$ cat src/rtl/bp_pkg.sv
// Shared branch-predictor types: 2-bit PHT counter encodings, the default
// PHT index width and the {index, pred} record passed from fetch to retire.
package bp_pkg;

  localparam int BP_LOG_INDEX = 10;

  typedef enum logic [1:0] {
    SNT = 2'b00,
    WNT = 2'b01,
    WT  = 2'b10,
    ST  = 2'b11
  } bp_ctr_e;

  typedef struct packed {
    logic [BP_LOG_INDEX-1:0] index;
    logic                    pred;
  } bp_entry_t;

  // Predicted direction of a 2-bit saturating counter is its MSB.
  function automatic logic bp_ctr_pred(input bp_ctr_e ctr);
    return ctr[1];
  endfunction

endpackage

$ cat src/rtl/bp_fifo.sv
// Circular buffer with push, pop, flush and an occupancy count. The head
// entry is held in a register so the consumer sees it with no array read
// in its path; a push into the slot becoming head is bypassed into it.
module bp_fifo #(
  parameter int DEPTH     = 8,
  parameter int LOG_DEPTH = 3,
  parameter int WIDTH     = 11
) (
  input  logic                 clock,
  input  logic                 reset_n,
  input  logic                 i_push,
  input  logic [WIDTH-1:0]     i_push_data,
  input  logic                 i_pop,
  input  logic                 i_flush,
  output logic [WIDTH-1:0]     o_head_data,
  output logic [LOG_DEPTH:0]   o_count
);

  localparam logic [LOG_DEPTH-1:0] PTR_ONE  = 1;
  localparam logic [LOG_DEPTH:0]   CNT_ONE  = 1;
  localparam logic [LOG_DEPTH:0]   CNT_FULL = DEPTH[LOG_DEPTH:0];

  logic [WIDTH-1:0]     r_mem [DEPTH];
  logic [LOG_DEPTH-1:0] r_head;
  logic [LOG_DEPTH-1:0] r_tail;
  logic [LOG_DEPTH:0]   r_count;
  logic [WIDTH-1:0]     r_head_data;

  logic                 w_wr_en;
  logic                 w_rd_en;
  logic [LOG_DEPTH-1:0] w_head_nxt;
  logic [LOG_DEPTH-1:0] w_tail_nxt;
  logic [LOG_DEPTH:0]   w_count_nxt;
  logic [WIDTH-1:0]     w_head_data_nxt;

  // Pushes are refused when full or flushing; pops only when not empty.
  assign w_wr_en = i_push & ~i_flush & (r_count != CNT_FULL);
  assign w_rd_en = i_pop & (r_count != '0);

  // Next pointer, count and head-entry values.
  always_comb begin
    // NOTE: every signal gets a default first so no path leaves it unassigned (no latch).
    w_head_nxt  = r_head;
    w_tail_nxt  = r_tail;
    w_count_nxt = r_count;
    if (i_flush) begin
      w_head_nxt  = '0;
      w_tail_nxt  = '0;
      w_count_nxt = '0;
    end else begin
      if (w_wr_en) w_tail_nxt = r_tail + PTR_ONE;
      if (w_rd_en) w_head_nxt = r_head + PTR_ONE;
      case ({w_wr_en, w_rd_en})
        2'b10:   w_count_nxt = r_count + CNT_ONE;
        2'b01:   w_count_nxt = r_count - CNT_ONE;
        default: w_count_nxt = r_count;
      endcase
    end
    // The new head slot equals the old tail only when the queue is (becoming)
    // empty, so the entry being pushed there is the next head.
    if (w_wr_en && (r_tail == w_head_nxt)) w_head_data_nxt = i_push_data;
    else                                   w_head_data_nxt = r_mem[w_head_nxt];
  end

  // Entry storage written at the tail.
  // NOTE: the array is deliberately not reset; count decides validity, so stale slots are never consumed.
  always_ff @(posedge clock) begin
    if (w_wr_en) r_mem[r_tail] <= i_push_data;
  end

  // Pointer, count and head-entry registers.
  always_ff @(posedge clock or negedge reset_n) begin
    // NOTE: non-blocking assignments so every register samples pre-edge values.
    if (!reset_n) begin
      r_head      <= '0;
      r_tail      <= '0;
      r_count     <= '0;
      r_head_data <= '0;
    end else begin
      r_head      <= w_head_nxt;
      r_tail      <= w_tail_nxt;
      r_count     <= w_count_nxt;
      r_head_data <= w_head_data_nxt;
    end
  end

  assign o_head_data = r_head_data;
  assign o_count     = r_count;

endmodule

$ cat src/rtl/bp_update_queue.sv
// Retire-side PHT update generator. Records {index, pred} for each fetched
// branch, pops them in order at retire and drives one registered PHT write
// per retired branch together with a mispredict pulse. Retiring with an
// empty queue sets a sticky underflow flag.
// Optional build macro BPUQ_STATS_EN adds 32-bit retired/mispredict counters.
// LOG_INDEX must equal bp_pkg::BP_LOG_INDEX, the width of the shared entry type.
module bp_update_queue
  import bp_pkg::*;
#(
  parameter int DEPTH     = 8,
  parameter int LOG_DEPTH = 3,
  parameter int LOG_INDEX = BP_LOG_INDEX
) (
  input  logic                 clock,
  input  logic                 reset_n,
  input  logic                 alloc_valid_i,
  input  logic [LOG_INDEX-1:0] alloc_index_i,
  input  logic                 alloc_pred_i,
  output logic                 alloc_ready_o,
  input  logic                 ret_valid_i,
  input  logic                 ret_brdir_i,
  input  logic                 flush_i,
  output logic [LOG_INDEX-1:0] pht_wt_index_o,
  output logic                 pht_brdir_we_o,
  output logic                 pht_brdir_o,
  output logic                 mispredict_o,
  output logic                 underflow_o,
  output logic [LOG_DEPTH:0]   count_o
`ifdef BPUQ_STATS_EN
  ,
  output logic [31:0]          stat_retired_o,
  output logic [31:0]          stat_mispred_o
`endif
);

  localparam logic [LOG_DEPTH:0] CNT_FULL = DEPTH[LOG_DEPTH:0];

  bp_entry_t            w_alloc_entry;
  bp_entry_t            w_head_entry;
  logic [LOG_DEPTH:0]   w_count;
  logic                 w_ready;
  logic                 w_push;
  logic                 w_pop;
  logic                 w_underflow_evt;
  logic                 w_mispredict;

  logic [LOG_INDEX-1:0] r_pht_index;
  logic                 r_pht_we;
  logic                 r_pht_brdir;
  logic                 r_mispredict;
  logic                 r_underflow;

  assign w_alloc_entry   = {alloc_index_i, alloc_pred_i};
  // No bypass when full, even if a retire frees a slot this cycle.
  assign w_ready         = (w_count != CNT_FULL);
  // An allocation in the flush cycle belongs to the discarded path.
  assign w_push          = alloc_valid_i & w_ready & ~flush_i;
  // A retire in the flush cycle is still a committed branch and is popped.
  assign w_pop           = ret_valid_i & (w_count != '0);
  assign w_underflow_evt = ret_valid_i & (w_count == '0);
  assign w_mispredict    = w_head_entry.pred ^ ret_brdir_i;

  bp_fifo #(
    .DEPTH     (DEPTH),
    .LOG_DEPTH (LOG_DEPTH),
    .WIDTH     ($bits(bp_entry_t))
  ) u_fifo (
    .clock       (clock),
    .reset_n     (reset_n),
    .i_push      (w_push),
    .i_push_data (w_alloc_entry),
    .i_pop       (w_pop),
    .i_flush     (flush_i),
    .o_head_data (w_head_entry),
    .o_count     (w_count)
  );

  // PHT update register, mispredict pulse and sticky underflow.
  always_ff @(posedge clock or negedge reset_n) begin
    if (!reset_n) begin
      r_pht_index  <= '0;
      r_pht_we     <= 1'b0;
      r_pht_brdir  <= 1'b0;
      r_mispredict <= 1'b0;
      r_underflow  <= 1'b0;
    end else begin
      r_pht_we     <= w_pop;
      r_mispredict <= w_pop & w_mispredict;
      if (w_pop) begin
        r_pht_index <= w_head_entry.index;
        r_pht_brdir <= ret_brdir_i;
      end
      if (w_underflow_evt) r_underflow <= 1'b1;
    end
  end

`ifdef BPUQ_STATS_EN
  logic [31:0] r_stat_retired;
  logic [31:0] r_stat_mispred;

  // Free-running retire and mispredict counters; flush does not touch them.
  always_ff @(posedge clock or negedge reset_n) begin
    if (!reset_n) begin
      r_stat_retired <= '0;
      r_stat_mispred <= '0;
    end else begin
      if (w_pop)                r_stat_retired <= r_stat_retired + 32'd1;
      if (w_pop & w_mispredict) r_stat_mispred <= r_stat_mispred + 32'd1;
    end
  end

  assign stat_retired_o = r_stat_retired;
  assign stat_mispred_o = r_stat_mispred;
`endif

  assign alloc_ready_o  = w_ready;
  assign count_o        = w_count;
  assign pht_wt_index_o = r_pht_index;
  assign pht_brdir_we_o = r_pht_we;
  assign pht_brdir_o    = r_pht_brdir;
  assign mispredict_o   = r_mispredict;
  assign underflow_o    = r_underflow;

endmodule

$ cat config.mk
export PLATFORM = ihp-sg13g2
export DESIGN_NAME = bp_update_queue
export DESIGN_NICKNAME = d
export VERILOG_FILES = /design/src/rtl/bp_pkg.sv /design/src/rtl/bp_fifo.sv /design/src/rtl/bp_update_queue.sv
export SDC_FILE = /design/constraint.sdc
export NUM_CORES = 1
export LEC_CHECK = 0
export BUFFER_PORTS_ARGS = -buffer_cell sg13g2_buf_2
export CAP_MARGIN = 20
export CORE_AREA = 24 24 168 171
export DETAILED_ROUTE_END_ITERATION = 8
export DIE_AREA = 0 0 192 195
export PLACE_DENSITY = 0.89
export SLEW_MARGIN = 25
export SYNTH_ARGS = -nofsm -noshare
export SYNTH_HDL_FRONTEND = slang
export SYNTH_SLANG_ARGS = --single-unit
$ cat constraint.sdc
create_clock -name clock -period 3.35 [get_ports clock]
set_input_delay 0.1675 -clock clock [delete_from_list [all_inputs] [get_ports clock]]
set_output_delay 0.1675 -clock clock [all_outputs]
set_load 0.005 [all_outputs]
After elaboration in Yosys (flattened, before gate mapping)
Memory sizes are Yosys's and may differ from the RTL's. A register that Yosys moved wholly into a read port is not among the register bits.
Index checks and enable logic that the tools add are counted.
{ "word_totals": {"regBits": 24, "ram_bits": 88, "output_inout_bits": 19, "in_bits": 17, "n_memories": 1, "wordCells": 39} }
{ "op_classes": {"n_reduce_logical": 5, "eq_ne": 3, "addsub": 4, "n_bitwise": 10, "n_mux": 8} }
{ "mem_list": {"columns": ["memory", "depth", "word_bits", "read_ports", "rd_ports_with_merged_regs", "write_ports", "line", "rtl"], "rows": [
  ["u_fifo.r_mem", 8, 11, 1, 1, 1, "bp_fifo.sv:23", "logic [WIDTH-1:0] r_mem [DEPTH];"]
]} }
{ "op_table": {"columns": ["op", "count"], "rows": [
  ["$mux W3", 4],
  ["$and A1 B1 Y1", 8],
  ["$pmux W4 S2", 1],
  ["$add A3 B1 Y3 const B", 2],
  ["$add A4 B1 Y4 const B", 1],
  ["$logic_not A4 Y1", 1],
  ["$mux W4", 1],
  ["$ne A4 B4 Y1 const B", 1],
  ["$reduce_bool A4 Y1", 1],
  ["$sub A4 B1 Y4 const B", 1],
  ["$reduce_bool A3 Y1", 1],
  ["$eq A2 B1 Y1 const B", 1],
  ["$eq A2 B2 Y1 const B", 1],
  ["$mux W1", 2],
  ["$reduce_bool A2 Y1", 1],
  ["$logic_not A1 Y1", 1],
  ["$not A1 Y1", 1],
  ["$xor A1 B1 Y1", 1]
]} }

Longest topological paths before layout
Gate-level depths: netlist of the first run.
{ "depth": {"depth_word": 8, "ltp_mapped": 10, "ltp_nobuf": 7} }

Modules after synthesis
A second synthesis of the first run with hierarchy kept.
{ "hier_totals": {"cells_unflattened": 643, "hier_area_um2": 11744.6} }
{ "modules_own_cells": {"columns": ["mod", "n_inst", "area_each_um2", "cells_each", "seq_area_each_um2"], "rows": [
  ["bp_fifo", 1, 10710.4, 606, 5339.8],
  ["bp_update_queue", 1, 1034.2, 37, 685.8]
]} }

Worst setup path before layout of the first run
OpenSTA, ideal clock, no wires.
{ "synth_timing": {"path_type": "reg2reg", "startpoint": "register u_fifo.r_count[3], in the netlist u_fifo.o_count[3]", "endpoint": "register u_fifo.r_head_data[0], in the netlist u_fifo.o_head_data[0] (read register of u_fifo.r_mem)", "period_less_slack_ps": 1434, "setup_slack_ps": 1916, "stages_incl_launch_ff": 11, "arrival_time_ps": 1312, "path_buffers": 4, "setup_ps": 122, "required_ps": 3228, "cell_sequence": "dfrbpq_1 -> buf_8 -> or4_1 -> buf_1 -> nand3_1 -> buf_2 -> and2_1 -> mux2_1 -> nand3_1 -> buf_4 -> mux2_1"} }
{ "synth_via": {"elab_chain_len": 5} }
{ "synth_rtl": {"columns": ["element", "line", "rtl"], "rows": [
  ["start: declaration", "bp_fifo.sv:26", "logic [LOG_DEPTH:0] r_count;"],
  ["start signal: assignment", "bp_fifo.sv:82", "r_count <= w_count_nxt;"],
  ["$reduce_bool A4 Y1 *", "bp_fifo.sv:38, bp_update_queue.sv:59", null],
  ["$and A1 B1 Y1", "bp_update_queue.sv:59", "assign w_pop = ret_valid_i & (w_count != '0);"],
  ["$and A1 B1 Y1 *", "bp_fifo.sv:38", "assign w_rd_en = i_pop & (r_count != '0);"],
  ["$mux W3 *", "bp_fifo.sv:52", "if (w_rd_en) w_head_nxt = r_head + PTR_ONE;"],
  ["$mux W3 *", "bp_fifo.sv:46", "if (i_flush) begin"],
  ["end: declaration", "bp_fifo.sv:27", "logic [WIDTH-1:0] r_head_data;"]
]} }
Every way passes the cells marked *; elsewhere a longest branch is shown, timed or not.
A chain may end at the register's enable or synchronous reset.

Worst setup path in the final report of the first run
{ "layout_timing": {"startpoint": "register u_fifo.r_count[1], in the netlist u_fifo.o_count[1]", "endpoint": "register u_fifo.r_head_data[3], in the netlist u_fifo.o_head_data[3] (read register of u_fifo.r_mem)"} }
The elaborated chain is that of the path after synthesis.

==> results of run 1 <==
[cell families after synthesis]
group,share of synthesized area [%]
compound gates,14.37
xor+xnor,0.9703
buf+inv,6.398
flops,50.35
mux,17.15
other cells,0.06064
simple gates,10.70
[layout by cell type (no fill, tap or decap), types with 2 or more instances in the layout]
cell type      Yosys  routed
a21o_1            23      23
a21oi_1           46      46
a21oi_2            2       2
a22oi_1           11      11
and2_1             2       2
and3_2             2       2
buf_1             57      74
buf_16             0      16
buf_2             13      35
buf_8              2      33
dfrbpq_1         123     123
dlygate4sd3_1      0       6
inv_1             27      32
mux2_1           112     112
nand2_1           15      15
nand2b_1          23      23
nand3_1            6       6
nand4_1           23      23
nor2_1            55      55
nor2b_1            4       4
nor3_1             2       2
nor3_2             2       2
nor4_2             2       2
o21ai_1           95      95
or2_1              5       5
tiehi              1      88
xnor2_1            6       6
xor2_1             2       2
[metrics by stage]
stage / std cells / area (sq um) / power (W) / util [%] / hold slack [ps]
global placement: 790 / 12850 / 0.003043 / 62.11 / 277.5
floorplan: 755 / 12600 / 0.002883 / - / 264.5
global route: 850 / 14480 / 0.005258 / 69.98 / 7.981
detailed placement: 790 / 12850 / 0.003086 / 62.11 / 276.0
finish: 850 / 14480 / 0.005098 / 69.98 / 34.15
CTS: 849 / 14460 / 0.005092 / 69.90 / 3.761
[flip-flops by register name (all words and copies together) (netlist names)]
signal,flops
u_fifo.o_head_data,11
pht_wt_index_o,10
pht_brdir_o,1
u_fifo.r_mem,88
mispredict_o,1
u_fifo.r_head,3
u_fifo.r_tail,3
underflow_o,1
u_fifo.o_count,4
pht_brdir_we_o,1
[power groups by stage]
stage | Combinational (W) | Clock, W | Sequential (W)
after floorplan | 0.000403 | 0 | 0.00248
after global placement | 0.000527 | 0 | 0.00252
after detailed placement | 0.000554 | 0 | 0.00253
after CTS | 0.000572 | 0.00200 | 0.00252
after global routing | 0.000636 | 0.00207 | 0.00255
final | 0.000583 | 0.00200 | 0.00252
[layer usage]
layer / vias up / part of all wire [%]
Metal2: 2642 / 50
Metal1: 2694 / -
Metal4: 0 / 8.0
Metal3: 365 / 42
Metal5: - / 0
[repair_timing]
action                    4_1_cts  5_1_grt
resized for setup               0        0
setup buffers                   0        0
hold endpoints to repair        7        1
hold buffers                    5        1
[worst min path at each step]
stage          depth (start not counted)             start  slack (ps)                  end
6_report                               2  alloc_index_i[3]          30   u_fifo.r_mem[7][4]
5_1_grt                                2  alloc_index_i[9]           8  u_fifo.r_mem[2][10]
4_1_cts                                2  alloc_index_i[2]           4   u_fifo.r_mem[1][3]
3_5_place_dp                           1       underflow_o         280          underflow_o
3_3_place_gp                           1       underflow_o         280          underflow_o
2_1_floorplan                          0           reset_n         260         mispredict_o
[cells in the mapped netlist, types with 4 or more instances]
master / instances
dfrbpq_1: 123
mux2_1: 112
o21ai_1: 95
buf_1: 57
nor2_1: 55
a21oi_1: 46
inv_1: 27
a21o_1: 23
nand2b_1: 23
nand4_1: 23
nand2_1: 15
buf_2: 13
a22oi_1: 11
nand3_1: 6
xnor2_1: 6
or2_1: 5
nor2b_1: 4
[area by class of cell]
| type | count | area [sq um] |
|---|---|---|
| tie cells | 88 | 638.7 |
| fillers | 845 | 6209 |
| clock inverters | 5 | 27.22 |
| repair buffers | 115 | 952.6 |
| inverters | 28 | 157.9 |
| flip-flops and latches | 123 | 6026 |
| multi-input cells | 442 | 5169 |
| clock buffers | 49 | 1504 |
[worst register-to-register path, stage delays in order (launching register included)]
cell and delay, ps:
dfrbpq_1 250, nor4_2 370, nor4_2 130, buf_1 200
buf_1 210, o21ai_1 160, nand4_1 170, a22oi_1 170
mux2_1 160
==> key figures, run 1 <==
Floorplanning
  – Cell Rows: 38
  – IO Pins: 36
  – Core ar.: 0.02068 sq mm
  – Initial Utilization: between 50% and 60%
  – Die Wd: around 190 um
  – Die height: approximately 200 um
  – Tap Cells: 0
  – Total die area: 0.03744 sq mm

Critical path
  – CP peak stage delay: between 300 and 400 ps
  – Critical-path maximum fanout: 8
  – CP delay by family, top: simple AND/OR/NAND/NOR gates
  – RR Startpoint: u_fifo.o_count[1]
  – Crit end category: flop
  – CP startpoint: u_fifo.o_count[1]
  – Startpoint Class: flop
  – R2R cell count: 8
  – Critical Path RT: 3590 ps
  – R2R Path End: u_fifo.o_head_data[3]
  – CP arrival: 2190 ps
  – Buffers & Inverters on Critical Path: 2
  – Reg2reg setup slack: between 1000 and 1500 ps
  – Slowest-stage cell, CP: nor4_2
  – Kind of critical path: flop to flop
  – Critical Path Sink: u_fifo.o_head_data[3]
  – WP depth: 8
  – Critical-path cell list: nor4_2, nor4_2, buf_1, buf_1, o21ai_1, nand4_1, a22oi_1, mux2_1

Route
  – Via count: about 5,700
  – DR DRC count: 0
  – Drt first pass iters: 5
  – Metal4 WL: ~2000 um
  – WL Metal2: roughly 13,000 um
  – Iter 0 DRT Violations: ~470
  – Via density: 6.707
  – ANT nets after route: 0
  – Final wirelength: approximately 25,000 um
  – Routed wire per std cell: a little under 30 um
  – Routed length on Metal3: between 10,000 and 15,000 um

Place
  – Pre-CTS setup slack: about 1500 ps
  – Port Buffers: 35
  – HPWL after DPL: around 18,000 um
  – Routability cong.: between 0.5 and 0.6

STA
  – Fin Clk Skew: 11.98 ps
  – Peak Freq: 0.5144 GHz
  – Final min period: roughly 1900 ps
  – Headroom to the max-slew limit: around 79%
  – Max-fanout violation count: 1
  – Final TNS setup: 0 ps
  – Setup WS post-layout: between 1000 and 1500 ps
  – Final setup vio count: 0
  – RSZ-0062 raised after global routing: no
  – Max Slew Vio Count: 0
  – Final Hold Vio Count: 0
  – Tcrit/Tclk final: between 50% and 60%
  – Slew @ Worst Pin: 519.7 ps

Clock network
  – Clock sink count: around 120
  – H-tree levels: 5
  – Clock Path Buffers: 3
  – Clock-pin slew on the worst setup and hold paths: 30 ps
  – Clock Latency Late Sink: ~370 ps
  – Clock Tree Root: buf_8
  – TritonCTS buffer count: 49
  – TritonCTS clock tree: built

Synthesis
  – Cell area after synthesis: between 0.01 and 0.015 sq mm
  – Main synth FF type: dfrbpq_1
  – Synth top area cells: dfrbpq_1 (50%), mux2_1 (17%), o21ai_1 (7.2%)
  – Yosys warnings: 1
  – Seq/Total Area, Yosys: 50.35%
  – Synth Area per Inst: 17.92 sq um
  – Synth Register Bits: 123
  – Gate Count Post-Synth: between 600 and 700
  – Area share of the largest cell type after synthesis: 50.35%
  – Yosys cell types: 32
  – Synth area leader: dfrbpq_1

Final layout
  – Synth-to-Final Area Change: 20.95%
  – Net count, final: around 860
  – Share of cells above drive strength 1: 11.06%
  – Diode count: 0

Global routing
  – GRT Overall Usage: 9.268%
  – Initial antenna violation count: 0
  – Metal2 Usage GRT: 24.26%
  – GR Layer Usage Metal3: a little over an eighth
  – Largest net degree at the start of global routing: 17
  – Grt ovf: 0
  – First-pass GRT wire length: about 40,000 um
  – Vias in the first global route: 5,622
  – GRT busiest layer: Metal2
  – Metal4 Use GR: less than 1%

Power
  – Pwr per Cell Area: between 300 and 400 mW/mm^2
  – Logic pwr share: 11.4%
  – Lkg Pwr: between 500 and 600 nW
  – Peak supply drop: ~5300 uV
  – Clock power frac: between 30% and 40%
  – Sw Share: 19.54%
  – P_int: between 0.004 and 0.005 W
  – Flop pwr share: roughly half
  – P_sw: ~0.0010 W

Run status
  – Outcome: finished, violations left
  – Failing checks: max-fanout violations

Worst hold path
  – Worst hold path type: primary input to flop

Run
  – Max_cap viols: 0
(Power assumes the default switching activity.)
==> inputs of run 2 (changes only) <==
- CORE_AREA: 24 24 168 171 -> 24 24 173 176
- DIE_AREA: 0 0 192 195 -> 0 0 197 200
- PLACE_DENSITY: 0.89 -> 0.87
- clock period: 3.35 -> 1.7 ns (I/O delays scaled with it)
==> run 2 against run 1 <==
The run still ends with max-fanout violations unresolved. Global-route usage fell by 1.1 points. Via count fell by 2.9%. Die area rose by 5.2%. Critical path type unchanged. Largest cell class unchanged.
==> key figures, run 2 (synthesized netlist as in run 1, its figures left out) <==
Run status
  – Outcome: finished, violations left (unchanged)
  – Failing checks: max-fanout violations (unchanged)

Final layout
  – Commonest non-fill, non-tap cells in the layout: dfrbpq_1 (121), mux2_1 (112), o21ai_1 (95) (was dfrbpq_1 (123), mux2_1 (112), o21ai_1 (95))
  – Share of cells above drive strength 1: 13.57% (was 11.06%)
  – Most common cell after layout, fill and taps aside: dfrbpq_1 (unchanged)
  – Largest register by flop count: u_fifo.r_mem (unchanged)
  – Net count, final: 898 (was 864)
  – Diode count: 0 (unchanged)
  – Max reg flops: 88 (unchanged)
  – Synth-to-Final Area Change: 24.67% (was 20.95%)
  – Post-layout util: 68.01% (was 69.98%)

Critical path
  – R2R cell count: 8 (unchanged)
  – R2R Path End: u_fifo.o_head_data[7] (was u_fifo.o_head_data[3])
  – Kind of critical path: flop to flop (unchanged)
  – Critical Path RT: 1940 ps (was 3590 ps)
  – Startpoint Class: flop (unchanged)
  – Crit end category: flop (unchanged)
  – Critical Path Sink: u_fifo.o_head_data[7] (was u_fifo.o_head_data[3])
  – Critical-path cell list: or4_1, a21oi_2, buf_2, buf_1, o21ai_1, nand4_1, a22oi_1, mux2_1 (was nor4_2, nor4_2, buf_1, buf_1, o21ai_1, nand4_1, a22oi_1, mux2_1)
  – RR Startpoint: u_fifo.o_count[1] (unchanged)
  – CP peak stage delay: 230 ps (was 370 ps)
  – Critical-path maximum fanout: 8 (unchanged)
  – Reg2reg setup slack: 80 ps (was 1410 ps)
  – Slowest-stage cell, CP: dfrbpq_2 (was nor4_2)
  – CP startpoint: u_fifo.o_count[1] (unchanged)
  – CP arrival: 1860 ps (was 2190 ps)

Floorplanning
  – Total die area: 0.03940 sq mm (was 0.03744 sq mm)
  – Die height: 200 um (was 195 um)
  – Initial Utilization: 54.56% (was 57.86%)
  – Die Wd: 197 um (was 192 um)
  – Core ar.: 0.02194 sq mm (was 0.02068 sq mm)
  – Cell Rows: 39 (was 38)
  – Tap Cells: 0 (unchanged)
  – IO Pins: 36 (unchanged)

Place
  – Port Buffers: 35 (unchanged)
  – HPWL after DPL: 17,180 um (was 17,960 um)
  – Routability cong.: 0.5089 (was 0.5453)

STA
  – Fin Clk Skew: 12.61 ps (was 11.98 ps)
  – Final Hold Vio Count: 0 (unchanged)
  – Final TNS setup: 0 ps (unchanged)
  – Peak Freq: 0.6169 GHz (was 0.5144 GHz)
  – Max-fanout violation count: 1 (unchanged)
  – Final min period: 1621 ps (was 1944 ps)
  – Min Hold Slack: 73.59 ps (was 34.15 ps)
  – Final setup vio count: 0 (unchanged)
  – Headroom to the max-slew limit: 83.66% (was 79.27%)
  – Tcrit/Tclk final: 95.35% (was 58.03%)
  – Slew @ Worst Pin: 409.6 ps (was 519.7 ps)
  – Max Slew Vio Count: 0 (unchanged)

Power
  – Pwr per Cell Area: 670.8 mW/mm^2 (was 352.2 mW/mm^2)
  – Lkg Pwr: 570.3 nW (was 511.4 nW)
  – Peak supply drop: 10,370 uV (was 5308 uV)
  – Overall power: 0.01001 W (was 0.005098 W)

Route
  – ANT nets after route: 0 (unchanged)
  – Via count: 5,533 (was 5,701)
  – Iter 0 DRT Violations: 475 (was 466)
  – DR DRC count: 0 (unchanged)
  – Via density: 6.259 (was 6.707)
  – Routed length on Metal3: 10,180 um (was 10,590 um)
  – Drt first pass iters: 4 (was 5)
  – Metal4 WL: 1370 um (was 2028 um)
  – Final wirelength: 23,730 um (was 25,350 um)
  – Routed wire per std cell: 26.84 um (was 29.83 um)
  – WL Metal2: 12,130 um (was 12,740 um)

Clock network
  – H-tree levels: 5 (unchanged)
  – Clock Latency Late Sink: 370 ps (about the same)
  – Clock Tree Root: buf_8 (unchanged)
  – Clock-pin slew on the worst setup and hold paths: 20 ps (was 30 ps)
  – Clock sink count: 123 (unchanged)
  – TritonCTS clock tree: built (unchanged)
  – TritonCTS buffer count: 49 (unchanged)
  – Clock Path Buffers: 3 (unchanged)

Run
  – Max_cap viols: 0 (unchanged)

Global routing
  – Vias in the first global route: 5,497 (was 5,622)
  – Largest net degree at the start of global routing: 17 (unchanged)
  – First-pass GRT wire length: 36,960 um (was 39,800 um)
  – GRT Overall Usage: 8.139% (was 9.268%)
  – Initial antenna violation count: 0 (unchanged)
  – Grt ovf: 0 (unchanged)

Worst hold path
  – Worst hold path type: primary input to flop (unchanged)
-- run 2: cell types whose count changed in the layout (fill, tap and decap cells not counted) --
cell and delta:
buf_1 +2, buf_2 +18, buf_4 +1, buf_8 +5
dfrbpq_1 -2, dfrbpq_2 +2, dlygate4sd3_1 +8
-- run 2: worst min path at each step --
| stage | end | cells after the start | from |
|---|---|---|---|
| 2_1_floorplan | mispredict_o | 0 | reset_n |
| 3_3_place_gp | underflow_o | 1 | underflow_o |
| 3_5_place_dp | underflow_o | 1 | underflow_o |
| 4_1_cts | u_fifo.r_head[0] | 4 | ret_valid_i |
| 5_1_grt | u_fifo.r_head[0] | 4 | ret_valid_i |
| 6_report | u_fifo.r_head[0] | 4 | ret_valid_i |
-- run 2: routing by layer --
metal   track usage [%]  share of wire (%)  vias to the layer above
Metal5                0               0.21                        -
Metal3            12.19                 43                      225
Metal4           0.2622                5.8                        9
Metal2            21.20                 51                     2525
Metal1                -                  -                     2774
-- run 2: per-stage QoR --
step	setup WS (ps)	instances	instance area [sq um]
2_1_floorplan	265.5	755	12600
3_3_place_gp	15.86	810	13090
3_5_place_dp	-27.62	810	13090
4_1_cts	5.685	880	14870
5_1_grt	-5.154	884	14920
6_report	79.12	884	14920
-- run 2: final cells by class --
cell class,count,area [sq um]
Clock inverter,5,27.22
Tie cell,88,638.7
Fill cell,908,7016
Sequential cell,123,6029
Inverter,28,157.9
Multi-Input combinational cell,442,5169
Clock buffer,49,1504
Timing Repair Buffer,149,1393
-- run 2: power breakdown --
group	internal [W]	switching, W	total, W
combinational	0.000629	0.000524	0.00115
clock	0.00279	0.00111	0.00390
sequential	0.00471	0.000251	0.00496
total	0.00813	0.00188	0.0100
-- run 2: critical path, delay by kind of cell (launching register included) --
family	cells	cell delay (ps)
AOI/OAI and AO/OA	3	460
buffers and inverters	2	300
DFF	1	230
muxes	1	130
and+or+nand+nor	2	370
-- run 2: what timing repair did --
item,CTS,global route
hold buffers,14,0
endpoints found under the hold margin,32,0
gates resized for setup,1,11
setup buffers,2,4
setup endpoints to repair,6,11
pin swaps,1,5
